$ cat src/rtl/rx_link_pkg.sv
// Shared definitions for the receive link monitor: channel FSM states,
// counter-select codes and the bit order within each {err,ok} CRC pair.
package rx_link_pkg;

   typedef enum logic [1:0] {
      ST_IDLE     = 2'd0,
      ST_RECV     = 2'd1,
      ST_CRC_WAIT = 2'd2
   } chan_state_t;

   localparam int NUM_CNT = 4;

   localparam logic [1:0] SEL_OK      = 2'd0;
   localparam logic [1:0] SEL_CRC_ERR = 2'd1;
   localparam logic [1:0] SEL_TIMEOUT = 2'd2;
   localparam logic [1:0] SEL_ABORT   = 2'd3;

   localparam int CRC_OK_BIT  = 0;
   localparam int CRC_ERR_BIT = 1;

endpackage

$ cat src/rtl/rx_link_chan.sv
// One receive channel: frame FSM with watchdog timer and four saturating
// statistics counters (ok, crc_err, timeout, abort).
module rx_link_chan
   import rx_link_pkg::*;
#(
   parameter int CNT_W        = 16,
   parameter int TMO_W        = 16,
   parameter int TMO_CYC      = 4000,
   parameter int CRC_WAIT_CYC = 8
) (
   input  logic                            sys_clk,
   input  logic                            rst,
   input  logic                            start_evt,
   input  logic                            done_evt,
   input  logic                            crc_ok_evt,
   input  logic                            crc_err_evt,
   input  logic                            cnt_clr,
   output logic                            busy,
   output logic                            timeout,
   output logic [NUM_CNT-1:0][CNT_W-1:0]   cnt
);

   localparam logic [TMO_W-1:0] RECV_LAST = TMO_W'(TMO_CYC - 1);
   localparam logic [TMO_W-1:0] WAIT_LAST = TMO_W'(CRC_WAIT_CYC - 1);

   chan_state_t        state_q;
   logic [TMO_W-1:0]   timer_q;
   logic [NUM_CNT-1:0] inc;
   logic               crc_evt;
   logic [1:0]         crc_sel;

   assign crc_evt = crc_ok_evt | crc_err_evt;
   // Both CRC bits together count as an error.
   assign crc_sel = (crc_ok_evt && !crc_err_evt) ? SEL_OK : SEL_CRC_ERR;
   assign busy    = (state_q != ST_IDLE);

   // Counter increments, with start taking priority over done/CRC over expiry.
   always_comb begin
      // NOTE: every always_comb output gets a default first so no path infers a latch.
      inc = '0;
      case (state_q)
         ST_RECV: begin
            if (start_evt)                           inc[SEL_ABORT]   = 1'b1;
            else if (done_evt && crc_evt)            inc[crc_sel]     = 1'b1;
            else if (!done_evt && timer_q == RECV_LAST) inc[SEL_TIMEOUT] = 1'b1;
         end
         ST_CRC_WAIT: begin
            if (start_evt)                           inc[SEL_ABORT]   = 1'b1;
            else if (crc_evt)                        inc[crc_sel]     = 1'b1;
            else if (timer_q == WAIT_LAST)           inc[SEL_TIMEOUT] = 1'b1;
         end
         default: ;
      endcase
   end

   always_ff @(posedge sys_clk) begin
      // NOTE: sequential state uses non-blocking assignments so every flop samples pre-edge values.
      if (rst) begin
         state_q <= ST_IDLE;
         timer_q <= '0;
         timeout <= 1'b0;
      end else begin
         timeout <= inc[SEL_TIMEOUT];
         timer_q <= timer_q + 1'b1;
         case (state_q)
            ST_IDLE: begin
               timer_q <= '0;
               if (start_evt) state_q <= ST_RECV;
            end
            ST_RECV: begin
               if (start_evt) begin
                  timer_q <= '0;
               end else if (done_evt) begin
                  timer_q <= '0;
                  state_q <= crc_evt ? ST_IDLE : ST_CRC_WAIT;
               end else if (inc[SEL_TIMEOUT]) begin
                  state_q <= ST_IDLE;
               end
            end
            ST_CRC_WAIT: begin
               if (start_evt) begin
                  timer_q <= '0;
                  state_q <= ST_RECV;
               end else if (crc_evt || inc[SEL_TIMEOUT]) begin
                  state_q <= ST_IDLE;
               end
            end
            default: state_q <= ST_IDLE;
         endcase
      end
   end

   always_ff @(posedge sys_clk) begin
      if (rst || cnt_clr) begin
         cnt <= '0;
      end else begin
         for (int i = 0; i < NUM_CNT; i++)
            if (inc[i] && cnt[i] != '1) cnt[i] <= cnt[i] + 1'b1;
      end
   end

endmodule

$ cat src/rtl/rx_link_mon.sv
// Receive link monitor: synchronises stretched per-channel level inputs into
// one-cycle event pulses and feeds per-channel frame FSMs with a counter read port.
module rx_link_mon
   import rx_link_pkg::*;
#(
   parameter int CH_NUM       = 2,
   parameter int SYNC_STAGES  = 2,
   parameter int CNT_W        = 16,
   parameter int TMO_W        = 16,
   parameter int TMO_CYC      = 4000,
   parameter int CRC_WAIT_CYC = 8
) (
   input  logic                  sys_clk,
   input  logic                  rst,
   input  logic [CH_NUM-1:0]     rx_start_lvl,
   input  logic [CH_NUM-1:0]     rx_done_lvl,
   input  logic [2*CH_NUM-1:0]   rx_crc_lvl,
   input  logic                  cnt_clr,
   input  logic                  cnt_rd_en,
   input  logic [2:0]            cnt_rd_ch,
   input  logic [1:0]            cnt_rd_sel,
   output logic [CNT_W-1:0]      cnt_rd_data,
   output logic [CH_NUM-1:0]     o_rx_start,
   output logic [CH_NUM-1:0]     o_rx_done,
   output logic [2*CH_NUM-1:0]   o_rx_crc_rslt,
   output logic [CH_NUM-1:0]     o_rx_timeout,
   output logic [CH_NUM-1:0]     o_busy
);

   localparam int NB     = 4 * CH_NUM;
   localparam int SETTLE = SYNC_STAGES + 2;

   logic [NB-1:0]                             lvl;
   logic [SYNC_STAGES-1:0][NB-1:0]            sync_q;
   logic [NB-1:0]                             det_q, det_d, evt, evt_q;
   logic [2:0]                                settle_q;
   logic                                      settled;
   logic [CH_NUM-1:0][NUM_CNT-1:0][CNT_W-1:0] cnt_all;
   logic [CNT_W-1:0]                          rd_mux;

   assign lvl     = {rx_crc_lvl, rx_done_lvl, rx_start_lvl};
   // Edges are masked until the pipeline holds only post-reset samples, so a
   // level that stayed high across reset never looks like a fresh rise.
   assign settled = (settle_q == 3'(SETTLE));
   assign evt     = settled ? (det_q & ~det_d) : '0;

   always_ff @(posedge sys_clk) begin
      if (rst) begin
         sync_q   <= '0;
         det_q    <= '0;
         det_d    <= '0;
         evt_q    <= '0;
         settle_q <= '0;
      end else begin
         sync_q[0] <= lvl;
         for (int s = 1; s < SYNC_STAGES; s++) sync_q[s] <= sync_q[s-1];
         det_q <= sync_q[SYNC_STAGES-1];
         det_d <= det_q;
         evt_q <= evt;
         if (!settled) settle_q <= settle_q + 3'd1;
      end
   end

   assign o_rx_start    = evt_q[CH_NUM-1:0];
   assign o_rx_done     = evt_q[2*CH_NUM-1:CH_NUM];
   assign o_rx_crc_rslt = evt_q[NB-1:2*CH_NUM];

   for (genvar c = 0; c < CH_NUM; c++) begin : g_chan
      rx_link_chan #(
         .CNT_W        (CNT_W),
         .TMO_W        (TMO_W),
         .TMO_CYC      (TMO_CYC),
         .CRC_WAIT_CYC (CRC_WAIT_CYC)
      ) u_chan (
         .sys_clk     (sys_clk),
         .rst         (rst),
         .start_evt   (evt[c]),
         .done_evt    (evt[CH_NUM+c]),
         .crc_ok_evt  (evt[2*CH_NUM+2*c+CRC_OK_BIT]),
         .crc_err_evt (evt[2*CH_NUM+2*c+CRC_ERR_BIT]),
         .cnt_clr     (cnt_clr),
         .busy        (o_busy[c]),
         .timeout     (o_rx_timeout[c]),
         .cnt         (cnt_all[c])
      );
   end

   always_comb begin
      rd_mux = '0;
      for (int c = 0; c < CH_NUM; c++)
         if (cnt_rd_ch == 3'(c)) rd_mux = cnt_all[c][cnt_rd_sel];
   end

   always_ff @(posedge sys_clk) begin
      if (rst)            cnt_rd_data <= '0;
      else if (cnt_rd_en) cnt_rd_data <= rd_mux;
   end

endmodule
$ cat config.mk
export PLATFORM = asap7
export DESIGN_NAME = rx_link_mon
export DESIGN_NICKNAME = d
export VERILOG_FILES = /design/src/rtl/rx_link_pkg.sv /design/src/rtl/rx_link_chan.sv /design/src/rtl/rx_link_mon.sv
export SDC_FILE = /design/constraint.sdc
export NUM_CORES = 1
export LEC_CHECK = 0
export BUFFER_PORTS_ARGS = -buffer_cell BUFx2_ASAP7_75t_R
export CAP_MARGIN = 20
export CORE_UTILIZATION = 55
export CORNER = BC
export DETAILED_ROUTE_END_ITERATION = 10
export PLACE_DENSITY = 0.75
export SYNTH_ARGS = -nofsm -noshare
export SYNTH_HDL_FRONTEND = slang
export SYNTH_SLANG_ARGS = --single-unit
$ cat constraint.sdc
# times in ps, capacitances in fF
create_clock -name sys_clk -period 323 [get_ports sys_clk]
set_clock_uncertainty 15 [all_clocks]
set_input_delay 32.3 -clock sys_clk [delete_from_list [all_inputs] [get_ports sys_clk]]
set_output_delay 32.3 -clock sys_clk [all_outputs]
set_load 0.5 [all_outputs]
$ cat asap7_excerpts/config.mk
# Excerpt of asap7/config.mk
# The design's config.mk overrides what is set with ?=.
export DONT_USE_CELLS          = *x1p*_ASAP7* *xp*_ASAP7*
export DONT_USE_CELLS          += SDF* ICG*
export IO_PLACER_H             ?= M4
export IO_PLACER_V             ?= M5
export MIN_ROUTING_LAYER       ?= M2
export MIN_CLK_ROUTING_LAYER   ?= M4
export MAX_ROUTING_LAYER       ?= M7
$ cat asap7_excerpts/tech.lef
# Excerpt of asap7/lef/asap7_tech_1x_201209.lef
LAYER M2
  TYPE ROUTING ;
  DIRECTION HORIZONTAL ;
  WIDTH 0.018 ;
  PITCH 0.045 0.036 ;
END M2
LAYER M3
  TYPE ROUTING ;
  DIRECTION VERTICAL ;
  PITCH 0.036 ;
  WIDTH 0.018 ;
END M3
LAYER M4
  TYPE ROUTING ;
  DIRECTION HORIZONTAL ;
  PITCH 0.048 ;
  WIDTH 0.024 ;
END M4
LAYER M5
  TYPE ROUTING ;
  DIRECTION VERTICAL ;
  PITCH 0.048 ;
  WIDTH 0.024 ;
END M5
LAYER M6
  TYPE ROUTING ;
  DIRECTION HORIZONTAL ;
  PITCH 0.064 ;
  WIDTH 0.032 ;
END M6
LAYER M7
  TYPE ROUTING ;
  DIRECTION VERTICAL ;
  PITCH 0.064 ;
  WIDTH 0.032 ;
  TYPE ROUTING ;
  DIRECTION VERTICAL ;
END M7
# Excerpt of asap7/lef/asap7sc7p5t_28_R_1x_220121a.lef
SITE asap7sc7p5t
  CLASS CORE ;
  SIZE 0.054 BY 0.270 ;
END asap7sc7p5t
$ cat asap7_excerpts/setRC.tcl
# Excerpt of asap7/setRC.tcl
# kohm/um and fF/um, for estimates until the routed wires are extracted.
set_layer_rc -layer M2 -resistance 4.62311E-02 -capacitance 1.84542E-01
set_layer_rc -layer M3 -resistance 3.63251E-02 -capacitance 1.53955E-01
set_layer_rc -layer M4 -resistance 2.03083E-02 -capacitance 1.89434E-01
set_layer_rc -layer M5 -resistance 1.93005E-02 -capacitance 1.71593E-01
set_layer_rc -layer M6 -resistance 1.18619E-02 -capacitance 1.76146E-01
set_layer_rc -layer M7 -resistance 1.25311E-02 -capacitance 1.47030E-01
set_wire_rc -signal -resistance 3.23151E-02 -capacitance 1.73323E-01
set_wire_rc -clock -resistance 5.13971E-02 -capacitance 1.44549E-01
$ cat asap7_excerpts/cells.lib
/* An excerpt, not the whole library; the values are those that the flow read. Cells: for some kinds
   of gate, the type with the most total area after synthesis of the first run. Some cells of the
   worst setup path after synthesis of the first run are included. Delay tables are given for some
   arcs of that path, cut to the rows and columns near its slews and loads. All files have the units
   and conditions of the first. Other cells, attributes and tables are omitted. */
/* asap7/lib/NLDM/asap7sc7p5t_INVBUF_RVT_FF_nldm_220122.lib.gz */
library (asap7sc7p5t_INVBUF_RVT_FF_nldm_211120) {
  delay_model : table_lookup;
  capacitive_load_unit (1,ff);
  leakage_power_unit : "1pW";
  time_unit : "1ps";
  voltage_unit : "1V";
  nom_temperature : 0;
  nom_voltage : 0.77;
  operating_conditions (PVT_0P77V_0C) {
    process : 1;
    temperature : 0;
    voltage : 0.77;
  }
  lu_table_template (delay_template_7x7_x1) {
    variable_1 : input_net_transition;
    variable_2 : total_output_net_capacitance;
  }
  cell (BUFx12f_ASAP7_75t_R) {
    area : 0.26244;
    pin (Y) {
      direction : output;
      function : "A";
      timing () {
        related_pin : "A";
        timing_sense : positive_unate;
        timing_type : combinational;
        cell_fall (delay_template_7x7_x1) {
          index_1 ("5, 10, 20, 40");
          index_2 ("5.76, 11.52");
          values ( \
            "12.252, 13.9989", \
            "13.8548, 15.603", \
            "16.8647, 18.6264", \
            "21.2243, 23.0763" \
          );
        }
      }
    }
    pin (A) {
      direction : input;
      capacitance : 2.60175;
      rise_capacitance : 2.60175;
      fall_capacitance : 2.59691;
    }
  }
}
/* asap7/lib/NLDM/asap7sc7p5t_OA_RVT_FF_nldm_211120.lib.gz */
library (asap7sc7p5t_OA_RVT_FF_nldm_211120) {
  lu_table_template (delay_template_7x7_x1) {
    variable_1 : input_net_transition;
    variable_2 : total_output_net_capacitance;
  }
  cell (OA211x2_ASAP7_75t_R) {
    area : 0.11664;
    leakage_power () {
      value : 109.87;
    }
    pin (Y) {
      direction : output;
      function : "(A1 * B * C) + (A2 * B * C)";
      timing () {
        related_pin : "A2";
        timing_sense : positive_unate;
        timing_type : combinational;
        cell_rise (delay_template_7x7_x1) {
          index_1 ("20, 40");
          index_2 ("1.44, 2.88, 5.76");
          values ( \
            "22.9453, 25.7867, 30.5321", \
            "27.1119, 30.025, 34.8583" \
          );
        }
      }
    }
    pin (A1) {
      direction : input;
      capacitance : 0.541166;
      rise_capacitance : 0.536639;
      fall_capacitance : 0.541166;
    }
    pin (A2) {
      direction : input;
      capacitance : 0.570419;
      rise_capacitance : 0.570067;
      fall_capacitance : 0.570419;
    }
    pin (B) {
      direction : input;
      capacitance : 0.437017;
      rise_capacitance : 0.437017;
      fall_capacitance : 0.430291;
    }
    pin (C) {
      direction : input;
      capacitance : 0.447261;
      rise_capacitance : 0.447261;
      fall_capacitance : 0.439142;
    }
  }
}
/* asap7/lib/NLDM/asap7sc7p5t_SIMPLE_RVT_FF_nldm_211120.lib.gz */
library (asap7sc7p5t_SIMPLE_RVT_FF_nldm_250407) {
  lu_table_template (delay_template_7x7) {
    variable_1 : input_net_transition;
    variable_2 : total_output_net_capacitance;
  }
  cell (AND3x1_ASAP7_75t_R) {
    area : 0.08748;
    cell_leakage_power : 64.4823;
    leakage_power () {
      value : 64.4823;
    }
    pin (Y) {
      direction : output;
      function : "(A * B * C)";
    }
    pin (A) {
      direction : input;
      capacitance : 0.653322;
      rise_capacitance : 0.652422;
      fall_capacitance : 0.653322;
    }
    pin (B) {
      direction : input;
      capacitance : 0.612447;
      rise_capacitance : 0.612447;
      fall_capacitance : 0.601276;
    }
    pin (C) {
      direction : input;
      capacitance : 0.645417;
      rise_capacitance : 0.645417;
      fall_capacitance : 0.633478;
    }
  }
  cell (NAND2x1_ASAP7_75t_R) {
    area : 0.08748;
    cell_leakage_power : 73.0228;
    leakage_power () {
      value : 73.0228;
    }
    pin (Y) {
      direction : output;
      function : "(!A) + (!B)";
    }
    pin (A) {
      direction : input;
      capacitance : 1.07898;
      rise_capacitance : 1.07898;
      fall_capacitance : 1.04531;
    }
    pin (B) {
      direction : input;
      capacitance : 1.08055;
      rise_capacitance : 1.07894;
      fall_capacitance : 1.08055;
    }
  }
  cell (NAND2x2_ASAP7_75t_R) {
    area : 0.1458;
    pin (Y) {
      direction : output;
      function : "(!A) + (!B)";
      timing () {
        related_pin : "B";
        timing_sense : negative_unate;
        timing_type : combinational;
        cell_rise (delay_template_7x7) {
          index_1 ("5, 10");
          index_2 ("1.44, 2.88, 5.76");
          values ( \
            "6.34255, 8.44249, 12.4331", \
            "7.92297, 10.0419, 14.0515" \
          );
        }
      }
    }
    pin (A) {
      direction : input;
      capacitance : 2.09909;
      rise_capacitance : 2.09909;
      fall_capacitance : 2.03619;
    }
    pin (B) {
      direction : input;
      capacitance : 2.22176;
      rise_capacitance : 2.21795;
      fall_capacitance : 2.22176;
    }
  }
  cell (NOR2x1_ASAP7_75t_R) {
    area : 0.08748;
    cell_leakage_power : 45.8729;
    leakage_power () {
      value : 45.8729;
    }
    pin (Y) {
      direction : output;
      function : "(!A * !B)";
    }
    pin (A) {
      direction : input;
      capacitance : 1.08944;
      rise_capacitance : 1.05275;
      fall_capacitance : 1.08944;
    }
    pin (B) {
      direction : input;
      capacitance : 1.10419;
      rise_capacitance : 1.10419;
      fall_capacitance : 1.10223;
    }
  }
  cell (OR3x1_ASAP7_75t_R) {
    area : 0.08748;
    pin (Y) {
      direction : output;
      function : "(A) + (B) + (C)";
      timing () {
        related_pin : "C";
        timing_sense : positive_unate;
        timing_type : combinational;
        cell_fall (delay_template_7x7) {
          index_1 ("20, 40");
          index_2 ("0.72, 1.44, 2.88");
          values ( \
            "22.3352, 24.8895, 29.1497", \
            "24.8863, 27.5249, 31.9081" \
          );
        }
      }
    }
    pin (A) {
      direction : input;
      capacitance : 0.653695;
      rise_capacitance : 0.653695;
      fall_capacitance : 0.652467;
    }
    pin (B) {
      direction : input;
      capacitance : 0.613187;
      rise_capacitance : 0.60146;
      fall_capacitance : 0.613187;
    }
    pin (C) {
      direction : input;
      capacitance : 0.646268;
      rise_capacitance : 0.633163;
      fall_capacitance : 0.646268;
    }
  }
}
/* asap7/lib/NLDM/asap7sc7p5t_SEQ_RVT_FF_nldm_220123.lib */
library (asap7sc7p5t_SEQ_RVT_FF_nldm_220123) {
  lu_table_template (delay_template_7x7) {
    variable_1 : input_net_transition;
    variable_2 : total_output_net_capacitance;
  }
  cell (DFFHQNx1_ASAP7_75t_R) {
    area : 0.2916;
    leakage_power () {
      value : 150.698;
    }
    pin (QN) {
      direction : output;
      function : "IQN";
      timing () {
        related_pin : "CLK";
        timing_sense : non_unate;
        timing_type : rising_edge;
        cell_fall (delay_template_7x7) {
          index_1 ("5, 10");
          index_2 ("1.44, 2.88, 5.76");
          values ( \
            "35.789, 41.5655, 50.4255", \
            "37.3171, 43.095, 51.954" \
          );
        }
      }
    }
    pin (CLK) {
      direction : input;
      capacitance : 0.52201;
      rise_capacitance : 0.517449;
      fall_capacitance : 0.52201;
    }
    pin (D) {
      direction : input;
      capacitance : 0.62135;
      rise_capacitance : 0.62135;
      fall_capacitance : 0.619256;
    }
    ff (IQN,IQNN) {
      clocked_on : "CLK";
      next_state : "!D";
    }
  }
}
# --- Yosys cells after proc, flatten, opt, wreduce, memory -nomap -nowiden ---
# Index checks and enable logic that the tools add are counted.
totals:
  regBits: 225
  latch_bits: 0
  ram_bits: 0
  romBits: 0
  input_bits: 17
  out_inout_bits: 28
  word_cells: 160
  mem_count: 0
op_classes:
  add_sub_neg: 11
  mul: 0
  div: 0
  magnitude_cmp: 5
  n_eq_ne: 26
  n_shift: 0
  muxes: 63
  bitwise_logic: 4
  reduce_logical: 30
op_table:
  columns: ["cell", "count"]
  rows:
  - ["adder 16 x 1 -> 16 bit (second input constant)", 10]
  - ["2-to-1 mux 16 bit", 10]
  - ["inequality test 16 bit (second input constant)", 8]
  - ["one-hot mux 16 bit (3 select lines)", 2]
  - ["binary-select mux 16 bit (select 2 bit)", 2]
  - ["2-to-1 mux 2 bit", 18]
  - ["== test 16 x 12 -> 1 bit (second input constant)", 2]
  - ["== test 16 x 3 -> 1 bit (second input constant)", 2]
  - ["2-to-1 mux 1 bit", 20]
  - ["logical AND 1 bit", 16]
  - ["one-hot mux 4 bit (2 select lines)", 2]
  - ["2-to-1 mux 3 bit", 4]
  - ["inequality test 3 x 2 -> 1 bit (second input constant)", 4]
  - ["one-hot mux 2 bit (3 select lines)", 2]
  - ["less-than comparator 2 x 3 -> 1 bit (second input constant)", 3]
  - ["bitwise AND 8 bit", 1]
  - ["2-to-1 mux 8 bit", 1]
  - ["inequality test 2 bit (second input constant)", 4]
  - ["NOT 8 bit", 1]
  - ["AND reduction 4 bit", 2]
  - ["demux 1 bit (select 2 bit)", 2]
  - ["== test 2 x 1 -> 1 bit (second input constant)", 2]
  - ["== test 2 bit (second input constant)", 2]
  - [">= comparator 2 x 1 -> 1 bit (second input constant)", 2]
  - ["9 further kinds", 17]

# --- Longest topological paths before layout ---
# Gate-level depths: netlist of the first run.
logic_depth:
  word_depth: 17
  mapped_depth: 9
  ltp_nobuf: 6

# --- Hierarchy ---
# A second synthesis of the first run with hierarchy kept.
hier_totals:
  cells_unflattened: 1476
  area_unflattened_um2: 181.929
modules_own_cells:
  columns: ["mod", "n_inst", "cells_per_inst", "area_each_um2", "seq_area_each_um2"]
  rows:
  - ["rx_link_chan at g_chan[0].u_chan", 1, 544, 67.228, 24.203]
  - ["rx_link_chan at g_chan[1].u_chan", 1, 537, 66.339, 24.203]
  - ["rx_link_mon", 1, 395, 48.362, 17.204]

# --- Worst setup path before layout of the first run ---
# No wires, ideal clock.
synth_path:
  path_kind: "register to register"
  from: "register g_chan[1].u_chan.cnt[34] (netlist bit)"
  to: "register g_chan[1].u_chan.cnt[42] (netlist bit)"
  setup_time_ps: 15.2
  arrival_time_ps: 240.9
  required_ps: 292.8
  path_slack_ps: 51.9
  path_stages_with_launch: 9
  n_path_buf: 2
  synth_period_minus_slack_ps: 271.1
  cell_sequence: "DFFHQNx1 OR5x1 OR3x1 OR5x1 OA211x2 BUFx6f BUFx12f NAND2x2 OA211x2"
synth_between:
  elab_chain_cells: 2
  word_cells_on_any_way: 3
  classes_between: "add/sub: 1; eq/ne: 1; reduce/logical: 1"
synth_lines:
  columns: ["item", "line", "rtl"]
  rows:
  - ["start, declared", "rx_link_chan.sv:20", "output logic [NUM_CNT-1:0][CNT_W-1:0] cnt"]
  - ["start signal, assigned", "rx_link_chan.sv:95", "cnt <= '0;"]
  - ["branches (longest 2 deep; another with adder 16 x 1 -> 16 bit)", null, null]
# Parallel ways; which one is timed is not known.
# A chain may end at the register's enable or synchronous reset.

# --- Final worst setup path of the first run ---
layout_path:
  from: "register g_chan[1].u_chan.cnt[34] (netlist bit)"
  to: "register g_chan[1].u_chan.cnt[35] (netlist bit)"
# Same word-level chain as after synthesis.

# --- The excerpt's cells in the synthesized netlist of the first run ---
synth_cells_by_type:
  columns: ["cell_type", "count", "area_um2"]
  rows:
  - ["DFFHQNx1", 225, 65.610]
  - ["OA211x2", 101, 11.781]
  - ["NAND2x1", 99, 8.661]
  - ["AND3x1", 97, 8.486]
  - ["NOR2x1", 79, 6.911]
  - ["OR3x1", 53, 4.636]
  - ["NAND2x2", 2, 0.292]
  - ["BUFx12f", 1, 0.262]
  - ["types not in the excerpt (28)", 657, 62.052]
  - ["all cells", 1314, 168.691]

# --- Worst setup path after synthesis of the first run, arc by arc ---
# No wires, ideal clock.
synth_path_start:
  path_kind: "register to register"
  launch_clock_arrival_ps: 0.0
synth_arcs:
  columns: ["cell_type", "arc", "edge_in_out", "input_slew_ps", "load_cap_fF", "cell_delay_ps", "t_out_ps"]
  rows:
  - ["DFFHQNx1", "CLK->QN", "rise->fall", 0.0, 4.55, 45.2, 45.2]
  - ["OR5x1", "C->Y", "fall->fall", 32.5, 2.62, 42.0, 87.1]
  - ["OR3x1", "C->Y", "fall->fall", 21.5, 2.79, 29.1, 116.2]
  - ["OR5x1", "D->Y", "fall->fall", 18.8, 1.05, 34.9, 151.1]
  - ["OA211x2", "B->Y", "fall->fall", 13.4, 1.33, 28.0, 179.0]
  - ["BUFx6f", "A->Y", "fall->fall", 11.0, 7.82, 16.3, 195.3]
  - ["BUFx12f", "A->Y", "fall->fall", 10.1, 9.73, 15.1, 210.4]
  - ["NAND2x2", "B->Y", "fall->rise", 8.5, 2.28, 8.7, 219.1]
  - ["OA211x2", "A2->Y", "rise->rise", 22.6, 0.62, 21.9, 240.9]
synth_path_end:
  arrival_time_ps: 240.9
  required_ps: 292.8
  path_slack_ps: 51.9

==> flow_summary_export.csv, run 1 <==
group,metric,value,unit
setup_path,cp_slowest_stage_delay,50,ps
global_route,gr-total-overflow,0,
hold_path,hold_path.class,"input port to register",
routing,route.m3.wl,1.477,mm
logic_synthesis,yosys_warnings,1,
logic_synthesis,synthArstFlopShare,0,
floorplanning,die_height,19.51,um
routing,postRouteAntennaNets,0,
clocking,clkSinkCount,225,
power,power_density,12120,nW/um^2
clocking,cts_max_path_buffers,3,
sta,min_period,278.2,ps
routing,wirelength,3.106,mm
clocking,clock_latency,74,ps
routing,drc,0,
setup_path,cp-end-kind,"register",
clocking,ctsHtreeMaxLevel,1,
sta,fmax,3595,MHz
placement,gp_congestion,0.5599,
layout,multi_input_area,91.08,um^2
global_route,track_usage,0.09660,
setup_path,crit_slowest_cell,"DFFHQNx1",
routing,drtIter0Drc,402,
setup_path,critPathKind,"register to register",
logic_synthesis,synth_cell_types,36,
floorplanning,die-area,380.8,um^2
sta,setup_viol_count_final,0,
logic_synthesis,synth.most_common_cell,"DFFHQNx1",
flow_run,timing.max_cap.violations,0,
placement,portBuffers,44,
floorplanning,die_w,19.51,um
layout,diodes,0,
routing,first_pass_iters,4,
global_route,grt_max_degree,73,
setup_path,critPathArrivalTime,334,ps
global_route,grt_pass1_vias,10390,
power,ir_drop,4.184,mV
sta,rsz0062_at_grt,"no",
floorplanning,start_util,0.5597,
routing,vias_per_cell,7.577,
clocking,ctsResizeCount,0,
logic_synthesis,yosysTopAreaCellShare,0.3889,
routing,wl_per_cell,2.045,um
floorplanning,core,301.4,um^2
layout,fillers,1562,
clocking,clk_pin_slew,12,ps
logic_synthesis,synth_area_leaders,"DFFHQNx1 39%, OA211x2 7.0%, NAND2x1 5.1%, AND3x1 5.0%, NOR2x1 4.1%",
sta,drv_slew,0,
clocking,cts_setup_buffers,0,
clocking,tritoncts,"done",
routing,wl_m4,282,um
logic_synthesis,synth_commonest_cells,"225 x DFFHQNx1, 139 x INVx1, 101 x OA211x2",
logic_synthesis,ys_dominant_reg_cell,"DFFHQNx1",
layout,ff_latch_area,65.61,um^2
logic_synthesis,syn_inst,1314,
clocking,numCtsBuffers,27,
setup_path,cp_num_buf_inv,0,
power,p_leak,112.6,nW
clocking,root_buffer,"BUFx4",
setup_path,cp_data_required_time,379,ps
sta,finalHoldViolCount,0,
floorplanning,row_count,64,
placement,dp.final_hpwl,2.157,mm
layout,syn2layout_area_growth,8.107,%
sta,slew_headroom,0.5297,
logic_synthesis,yosysTopAreaCell,"DFFHQNx1",
layout,layout-drive-gt1-share,0.3106,
setup_path,worstPathCellList,"OR5x1, OR3x1, OR5x1, OA211x2, AO21x1, OA211x2",
layout,fin_util,0.6051,
sta,finalCritPeriodShare,0.8612,
logic_synthesis,synth_seq_area_share,0.3889,
setup_path,cp_top_family,"simple AND/OR/NAND/NOR gates",
logic_synthesis,synth_area,168.7,um^2
setup_path,crit_path_start_kind,"register",
logic_synthesis,ys_ff_latch,225,
setup_path,worstPathMaxFanout,15,
setup_path,r2r-start,"g_chan[1].u_chan.cnt[34]",
global_route,grt_pass1_wl,4.978,mm
sta,worst_pin_slew,150.5,ps
floorplanning,io_pins,45,
logic_synthesis,synth.net_count,1331,
layout,fin_nets,1387,
run_status,outcome,"complete, no violations",
sta,tns,0,ps
logic_synthesis,syn_area_per_cell,0.1284,um^2
routing,dr_total_vias,11510,
setup_path,critical_path.startpoint,"g_chan[1].u_chan.cnt[34]",
hold_path,hold_path_startpoint,"cnt_clr",
routing,wl_m2,1.278,mm
-- sequential cells by signal, indices dropped and copies added, names as in the netlist --
signal                 flops
det_q                      8
sync_q                    16
det_d                      8
g_chan.u_chan.cnt        128
g_chan.u_chan.state_q      4
cnt_rd_data               16
g_chan.u_chan.timeout      2
settle_q                   3
evt_q                      8
g_chan.u_chan.timer_q     32
-- layout make-up --
cell class | count | share of cell area
multi-input combinational | 873 | 0.4994
sequential | 225 | 0.3598
timing repair buffer | 104 | 0.04341
clock buffer | 48 | 0.04277
inverter | 139 | 0.03334
tap | 128 | 0.02047
clock inverter | 2 | 0.0007995
-- power by group --
part           switching, mW  leakage, nW  internal, mW  total [mW]
clock                  0.393         6.85         0.616        1.01
sequential           0.00856         37.0          1.06        1.07
combinational         0.0717         68.7        0.0595       0.131
total                  0.473          113          1.74        2.21
-- metrics by stage --
step / setup slack, ps / hold slack [ps] / instance area (um^2) / std cells / power (mW)
floorplan: 51.86 / 14.88 / 168.7 / 1314 / 1.203
global placement: 43.39 / 15.10 / 170.8 / 1420 / 1.220
detailed placement: 41.73 / 15.47 / 170.8 / 1420 / 1.221
CTS: 47.51 / 0.2467 / 182.4 / 1519 / 2.219
global route: 40.34 / 1.501 / 182.4 / 1519 / 2.263
finish: 44.82 / 1.516 / 182.4 / 1519 / 2.211
-- worst register-to-register path: cells and delay by family (launching register included) --
family	cells	stage delay, ps
AND/OR/NAND/NOR	3	112
AO/OA/AOI/OAI	3	99
flip-flops	1	50
-- what timing repair did --
action                     in CTS  in global routing
hold endpoints to repair       41                  0
setup endpoints to repair       0                  0
hold buffers                   49                  0
-- worst paths after layout --
kind	end	slack [ps]	cells past startpoint
hold / removal	g_chan[1].u_chan.cnt[33]	2	5
setup reg to reg	g_chan[1].u_chan.cnt[35]	45	6
setup / recovery	g_chan[1].u_chan.cnt[35]	45	6
hold reg to reg	sync_q[9]	16	1
-- cell families after synthesis --
group,after synthesis,share of synthesized area
simple gates,547,0.3036
compound gates,293,0.2046
flops,225,0.3889
buf+inv,216,0.07148
xor+xnor,33,0.03137
-- layout by cell type, fill, tap and decap left out, types with 40 or more instances in the layout --
master / count
AND2x2: 66
AND3x1: 97
AO21x1: 51
BUFx2: 95
DFFHQNx1: 225
INVx1: 139
NAND2x1: 99
NOR2x1: 78
OA211x2: 101
OAI21x1: 54
OR3x1: 53
OR4x1: 40
-- per-layer routing --
layer,part of all wire,GRT usage
M2,0.41,0.2376
M3,0.48,0.1913
M4,0.091,0.02432
M5,0.022,0.01658
M6,0,0
M7,0,0
Power figures use the tool's default switching activity.
==> run 2, diff against run 1 <==
- CORE_ASPECT_RATIO: default -> 1.5
==> run 2 against run 1 <==
Net effect:
- power decreased by 9.1%
- sequential share of layout area increased by 0.53 points
- global-route usage about the same
- sequential cell count unchanged
- core utilization decreased by 1.4 points
- die area increased by 0.38%
- non-clock buffer count decreased by 14
- design area decreased by 1.5%
- maximum frequency about the same
- combinational power about the same
- clock power decreased by 19%
- worst setup slack got worse by 0.19 ps
- critical path type unchanged
- critical endpoint unchanged
- largest power group unchanged
==> flow_summary_export.csv, run 2 (synthesis results as in run 1) <==
group,metric,value,unit
run_status,outcome,"complete, no violations",
sta,rsz0062_at_grt,"no",
layout,top_register,"g_chan.u_chan.cnt",
power,p_leak,110.4,nW
clocking,ctsResizeCount,0,
placement,portBuffers,44,
clocking,tritoncts,"done",
global_route,gr-total-overflow,0,
hold_path,worstHoldPathCells,5,
sta,finalHoldViolCount,0,
setup_path,cp_slowest_stage_delay,51,ps
sta,fmax,3592,MHz
flow_run,timing.max_cap.violations,0,
layout,final_cell_mix,"225 x DFFHQNx1, 139 x INVx1, 101 x OA211x2",
routing,wirelength,3.146,mm
floorplanning,io_pins,45,
layout,largest_reg_flops,128,
floorplanning,die_height,23.45,um
layout,layout-drive-gt1-share,0.2891,
floorplanning,start_util,0.5548,
clocking,cts_max_path_buffers,3,
sta,drv_slew,0,
layout,fin_nets,1359,
power,power_density,11180,nW/um^2
sta,slew_headroom,0.5786,
setup_path,rr_worst_depth,6,
floorplanning,core,304.1,um^2
routing,postRouteAntennaNets,0,
setup_path,cp-end-kind,"register",
clocking,numCtsBuffers,13,
setup_path,reg2reg_to,"g_chan[1].u_chan.cnt[35]",
setup_path,worstPathMaxFanout,15,
layout,diodes,0,
sta,tns,0,ps
setup_path,critPathKind,"register to register",
layout,reg_top3,"g_chan.u_chan.cnt: 128 flops, g_chan.u_chan.timer_q: 32 flops",
setup_path,cp_data_required_time,371,ps
layout,syn2layout_area_growth,6.525,%
routing,first_pass_iters,4,
floorplanning,row_count,79,
setup_path,cp_num_buf_inv,0,
routing,wl_per_cell,2.088,um
sta,worst_pin_slew,134.8,ps
setup_path,critPathArrivalTime,327,ps
setup_path,crit_path_start_kind,"register",
power,ir_drop,5.514,mV
routing,drc,0,
layout,finalNonFillerCells,1507,
sta,setup_viol_count_final,0,
layout,final_common_cell,"DFFHQNx1",
global_route,grt_max_degree,69,
placement,dp.final_hpwl,2.263,mm
floorplanning,die_w,16.30,um
setup_path,r2r-start,"g_chan[1].u_chan.cnt[34]",
setup_path,crit_slowest_cell,"DFFHQNx1",
global_route,grt_pass1_wl,4.972,mm
setup_path,rrSetupSlack,45,ps
sta,min_period,278.4,ps
sta,finalCritPeriodShare,0.8618,
floorplanning,die-area,382.2,um^2
routing,vias_per_cell,7.632,
hold_path,min_to,"sync_q[2]",
clocking,clock_latency,64,ps
routing,drtIter0Drc,204,
global_route,track_usage,0.09651,
setup_path,cp_top_family,"simple AND/OR/NAND/NOR gates",
global_route,grt_pass1_vias,10600,
hold_path,hold_path_startpoint,"rx_done_lvl[0]",
placement,gp_congestion,0.6110,
clocking,root_buffer,"BUFx8",
hold_path,hold_path.class,"input port to register",
setup_path,worstPathCellList,"OR5x1, OR3x1, OR5x1, OA211x2, AO21x1, OA211x2",
placement,numPlacedInstances,1453,
clocking,ctsHtreeMaxLevel,1,
routing,dr_total_vias,11500,
clocking,clk_pin_slew,15,ps
clocking,clkSinkCount,225,
run 2: timing repair:
item | CTS | global route
setup endpoints to repair | 0 | 0
setup buffers | 0 | 0
hold buffers | 32 | 0
hold endpoints to repair | 34 | 0
run 2: report_power, final:
part           switching (mW)  internal [mW]
sequential            0.00847           1.06
clock                   0.392          0.422
combinational          0.0710         0.0565
run 2: worst min-delay path: cells and delay by family:
kind	cells	cell delay, ps
AND/OR/NAND/NOR	1	12
buffers and inverters	4	46
run 2: through the flow:
step           total power, mW  hold slack [ps]  setup WS, ps  utilization  cell area [um^2]
2_1_floorplan            1.203            14.88         51.86            -             168.7
3_3_place_gp             1.221            15.00         42.78       0.5654             171.9
3_5_place_dp             1.221            15.38         40.15       0.5654             171.9
4_1_cts                  2.015          0.06078         47.04       0.5910             179.7
5_1_grt                  2.048          0.04408         38.09       0.5910             179.7
6_report                 2.009            2.511         44.64       0.5910             179.7
run 2: layout make-up:
type	instances	area, um^2
Clock buffer	19	4.782
Clock inverter	3	0.6561
Fill cell	1619	124.4
Inverter	139	6.080
Multi-Input combinational cell	873	91.08
Sequential cell	225	65.61
Tap cell	158	4.607
Timing Repair Buffer	90	6.882
run 2: how the worst max path moves through the flow:
stage / start / end / slack [ps] / depth (start not counted)
final: g_chan[1].u_chan.cnt[34] / g_chan[1].u_chan.cnt[35] / 45 / 6
after global routing: settle_q[1] / g_chan[0].u_chan.cnt[38] / 38 / 7
after CTS: g_chan[1].u_chan.cnt[34] / g_chan[1].u_chan.cnt[35] / 47 / 6
after detailed placement: g_chan[1].u_chan.cnt[34] / g_chan[1].u_chan.cnt[35] / 40 / 6
after global placement: g_chan[1].u_chan.cnt[34] / g_chan[1].u_chan.cnt[35] / 43 / 6
after floorplan: g_chan[1].u_chan.cnt[34] / g_chan[1].u_chan.cnt[42] / 52 / 8
run 2: routing by layer:
metal	vias to the layer above	global-route usage	wire [um]
M3	480	0.2246	1728
M1	4623	-	-
M7	-	0	0
M4	38	0.01435	230
M5	0	0.01226	40
M6	0	0	0
M2	6360	0.2111	1146
==> run 3, diff against run 2 <==
- GPL_TIMING_DRIVEN: default -> 0
==> run 3 against run 2 <==
Net effect:
- design area rose by 2.1%
- maximum frequency fell by 3.1%
- power fell by 2.7%
- sequential power barely moved
- combinational power rose by 7%
- via count rose by 3.1%
- sequential share of layout area fell by 0.74 points
- non-clock buffer count rose by 61
- critical path type unchanged
- wire length rose by 9.3%
- register-to-register slack got worse by 9 ps
==> flow_summary_export.csv, run 3 (synthesis results as in run 1) <==
group,metric,value,unit
setup_path,r2r-start,"g_chan[1].u_chan.cnt[34]",
hold_path,min_to,"sync_q[2]",
sta,setup_slack,35.69,ps
layout,top_register,"g_chan.u_chan.cnt",
setup_path,cp_slowest_stage_delay,52,ps
run_status,outcome,"complete, no violations",
clocking,numCtsBuffers,13,
placement,gp_congestion,0.5840,
global_route,track_usage,0.1059,
setup_path,crit_path_start_kind,"register",
layout,ff_latch_area,65.61,um^2
layout,largest_reg_flops,128,
global_route,gr-total-overflow,0,
layout,multi_input_area,91.02,um^2
setup_path,cp_top_family,"simple AND/OR/NAND/NOR gates",
routing,first_pass_iters,4,
sta,setup_viol_count_final,0,
placement,portBuffers,41,
sta,drv_slew,0,
sta,fmax,3481,MHz
routing,wirelength,3.438,mm
setup_path,reg2reg_to,"g_chan[1].u_chan.cnt[41]",
placement,numPlacedInstances,1513,
layout,fin_area,183.4,um^2
layout,final_common_cell,"DFFHQNx1",
layout,reg_top3,"g_chan.u_chan.cnt: 128 flops, g_chan.u_chan.timer_q: 32 flops",
power,power_density,10670,nW/um^2
power,p_leak,113.7,nW
setup_path,cp_num_buf_inv,2,
flow_run,timing.max_cap.violations,0,
setup_path,critPathKind,"register to register",
placement,dp.final_hpwl,2.601,mm
global_route,grt_max_degree,27,
global_route,grt_pass1_vias,10880,
clocking,clkSinkCount,225,
setup_path,crit_slowest_cell,"DFFHQNx1",
power,ir_drop,7.130,mV
sta,rsz0062_at_grt,"no",
clocking,ctsResizeCount,0,
routing,drtIter0Drc,236,
setup_path,critPathArrivalTime,324,ps
floorplanning,die-area,382.2,um^2
layout,fin_nets,1420,
setup_path,cp_data_required_time,360,ps
floorplanning,core,304.1,um^2
layout,diodes,0,
hold_path,worstHoldPathCells,5,
routing,drc,0,
clocking,clk_pin_slew,16,ps
sta,finalHoldViolCount,0,
sta,finalCritPeriodShare,0.8895,
clocking,root_buffer,"BUFx8",
routing,dr_total_vias,11850,
clocking,tritoncts,"done",
clocking,ctsHtreeMaxLevel,1,
floorplanning,row_count,79,
setup_path,rr_worst_depth,8,
clocking,clock_latency,62,ps
setup_path,rrSetupSlack,36,ps
clocking,cts_max_path_buffers,3,
placement,dpl-instance-area,176.3,um^2
routing,wl_per_cell,2.194,um
sta,slew_headroom,0.7702,
setup_path,worstPathMaxFanout,10,
layout,fillers,1634,
setup_path,worstPathCellList,"OR5x1, OR3x1, OR5x1, OA211x2, BUFx6f, BUFx12f, NAND2x2, OA211x2",
floorplanning,io_pins,45,
sta,min_period,287.3,ps
floorplanning,die_w,16.30,um
layout,layout-drive-gt1-share,0.3187,
global_route,grt_pass1_wl,5.367,mm
routing,vias_per_cell,7.563,
layout,syn2layout_area_growth,8.721,%
sta,tns,0,ps
hold_path,hold_path_startpoint,"rx_done_lvl[0]",
layout,finalNonFillerCells,1567,
floorplanning,die_height,23.45,um
sta,worst_pin_slew,73.55,ps
setup_path,cp-end-kind,"register",
hold_path,hold_path.class,"input port to register",
floorplanning,start_util,0.5548,
placement,post-place-ws,36.89,ps
layout,final_cell_mix,"225 x DFFHQNx1, 145 x BUFx2, 139 x INVx1",
routing,postRouteAntennaNets,0,
## run 3: per-layer routing
metal	part of all wire	wire, um	GRT usage	vias up
M5	0.017	60	0.01641	0
M2	0.36	1253	0.2331	6516
M4	0.074	255	0.01518	45
M7	0	0	0	-
M6	0	0	0	0
M1	-	-	-	4744
M3	0.54	1869	0.2436	547
## run 3: layout make-up
class / instances / area share
buffer: 77 / 0.03259
tap: 158 / 0.02512
clock buffer: 19 / 0.02409
sequential: 225 / 0.3577
clock inverter: 2 / 0.001590
multi-input combinational: 873 / 0.4963
timing repair buffer: 74 / 0.02941
inverter: 139 / 0.03315
## run 3: what timing repair did
action	in CTS	in global routing
setup buffers	0	0
endpoints found under the hold margin	29	1
hold buffers	32	1
## run 3: report_power, final
part | switching [mW] | leakage, nW | total [mW] | internal [mW]
Clock | 0.372 | 4.51 | 0.752 | 0.380
Sequential | 0.00758 | 37.0 | 1.07 | 1.06
Combinational | 0.0766 | 72.2 | 0.137 | 0.0603
Total | 0.456 | 114 | 1.96 | 1.50
## run 3: how the worst max path moves through the flow
stage	startpoint	to	slack, ps	cells past startpoint
final	g_chan[1].u_chan.cnt[34]	g_chan[1].u_chan.cnt[41]	36	8
after detailed placement	g_chan[1].u_chan.cnt[34]	g_chan[1].u_chan.cnt[42]	37	8
after CTS	g_chan[1].u_chan.cnt[34]	g_chan[1].u_chan.cnt[41]	39	8
after floorplan	g_chan[1].u_chan.cnt[34]	g_chan[1].u_chan.cnt[42]	52	8
after global routing	g_chan[1].u_chan.cnt[34]	g_chan[1].u_chan.cnt[41]	32	8
after global placement	g_chan[1].u_chan.cnt[34]	g_chan[1].u_chan.cnt[41]	38	8
## run 3: worst reg2reg max path, stage by stage, from the launching register on
cell,delay (ps)
DFFHQNx1,52
OR5x1,45
OR3x1,32
OR5x1,37
OA211x2,29
BUFx6f,16
BUFx12f,17
NAND2x2,13
OA211x2,23
## run 3: through the flow
| stage | hold WS [ps] | total power [mW] | utilization |
|---|---|---|---|
| after detailed placement | 15.82 | 1.230 | 0.5797 |
| after floorplan | 14.88 | 1.203 | - |
| after global placement | 15.02 | 1.229 | 0.5797 |
| final | 2.415 | 1.956 | 0.6031 |
| after global routing | 0.3925 | 1.991 | 0.6031 |
| after CTS | 1.236 | 1.963 | 0.6029 |
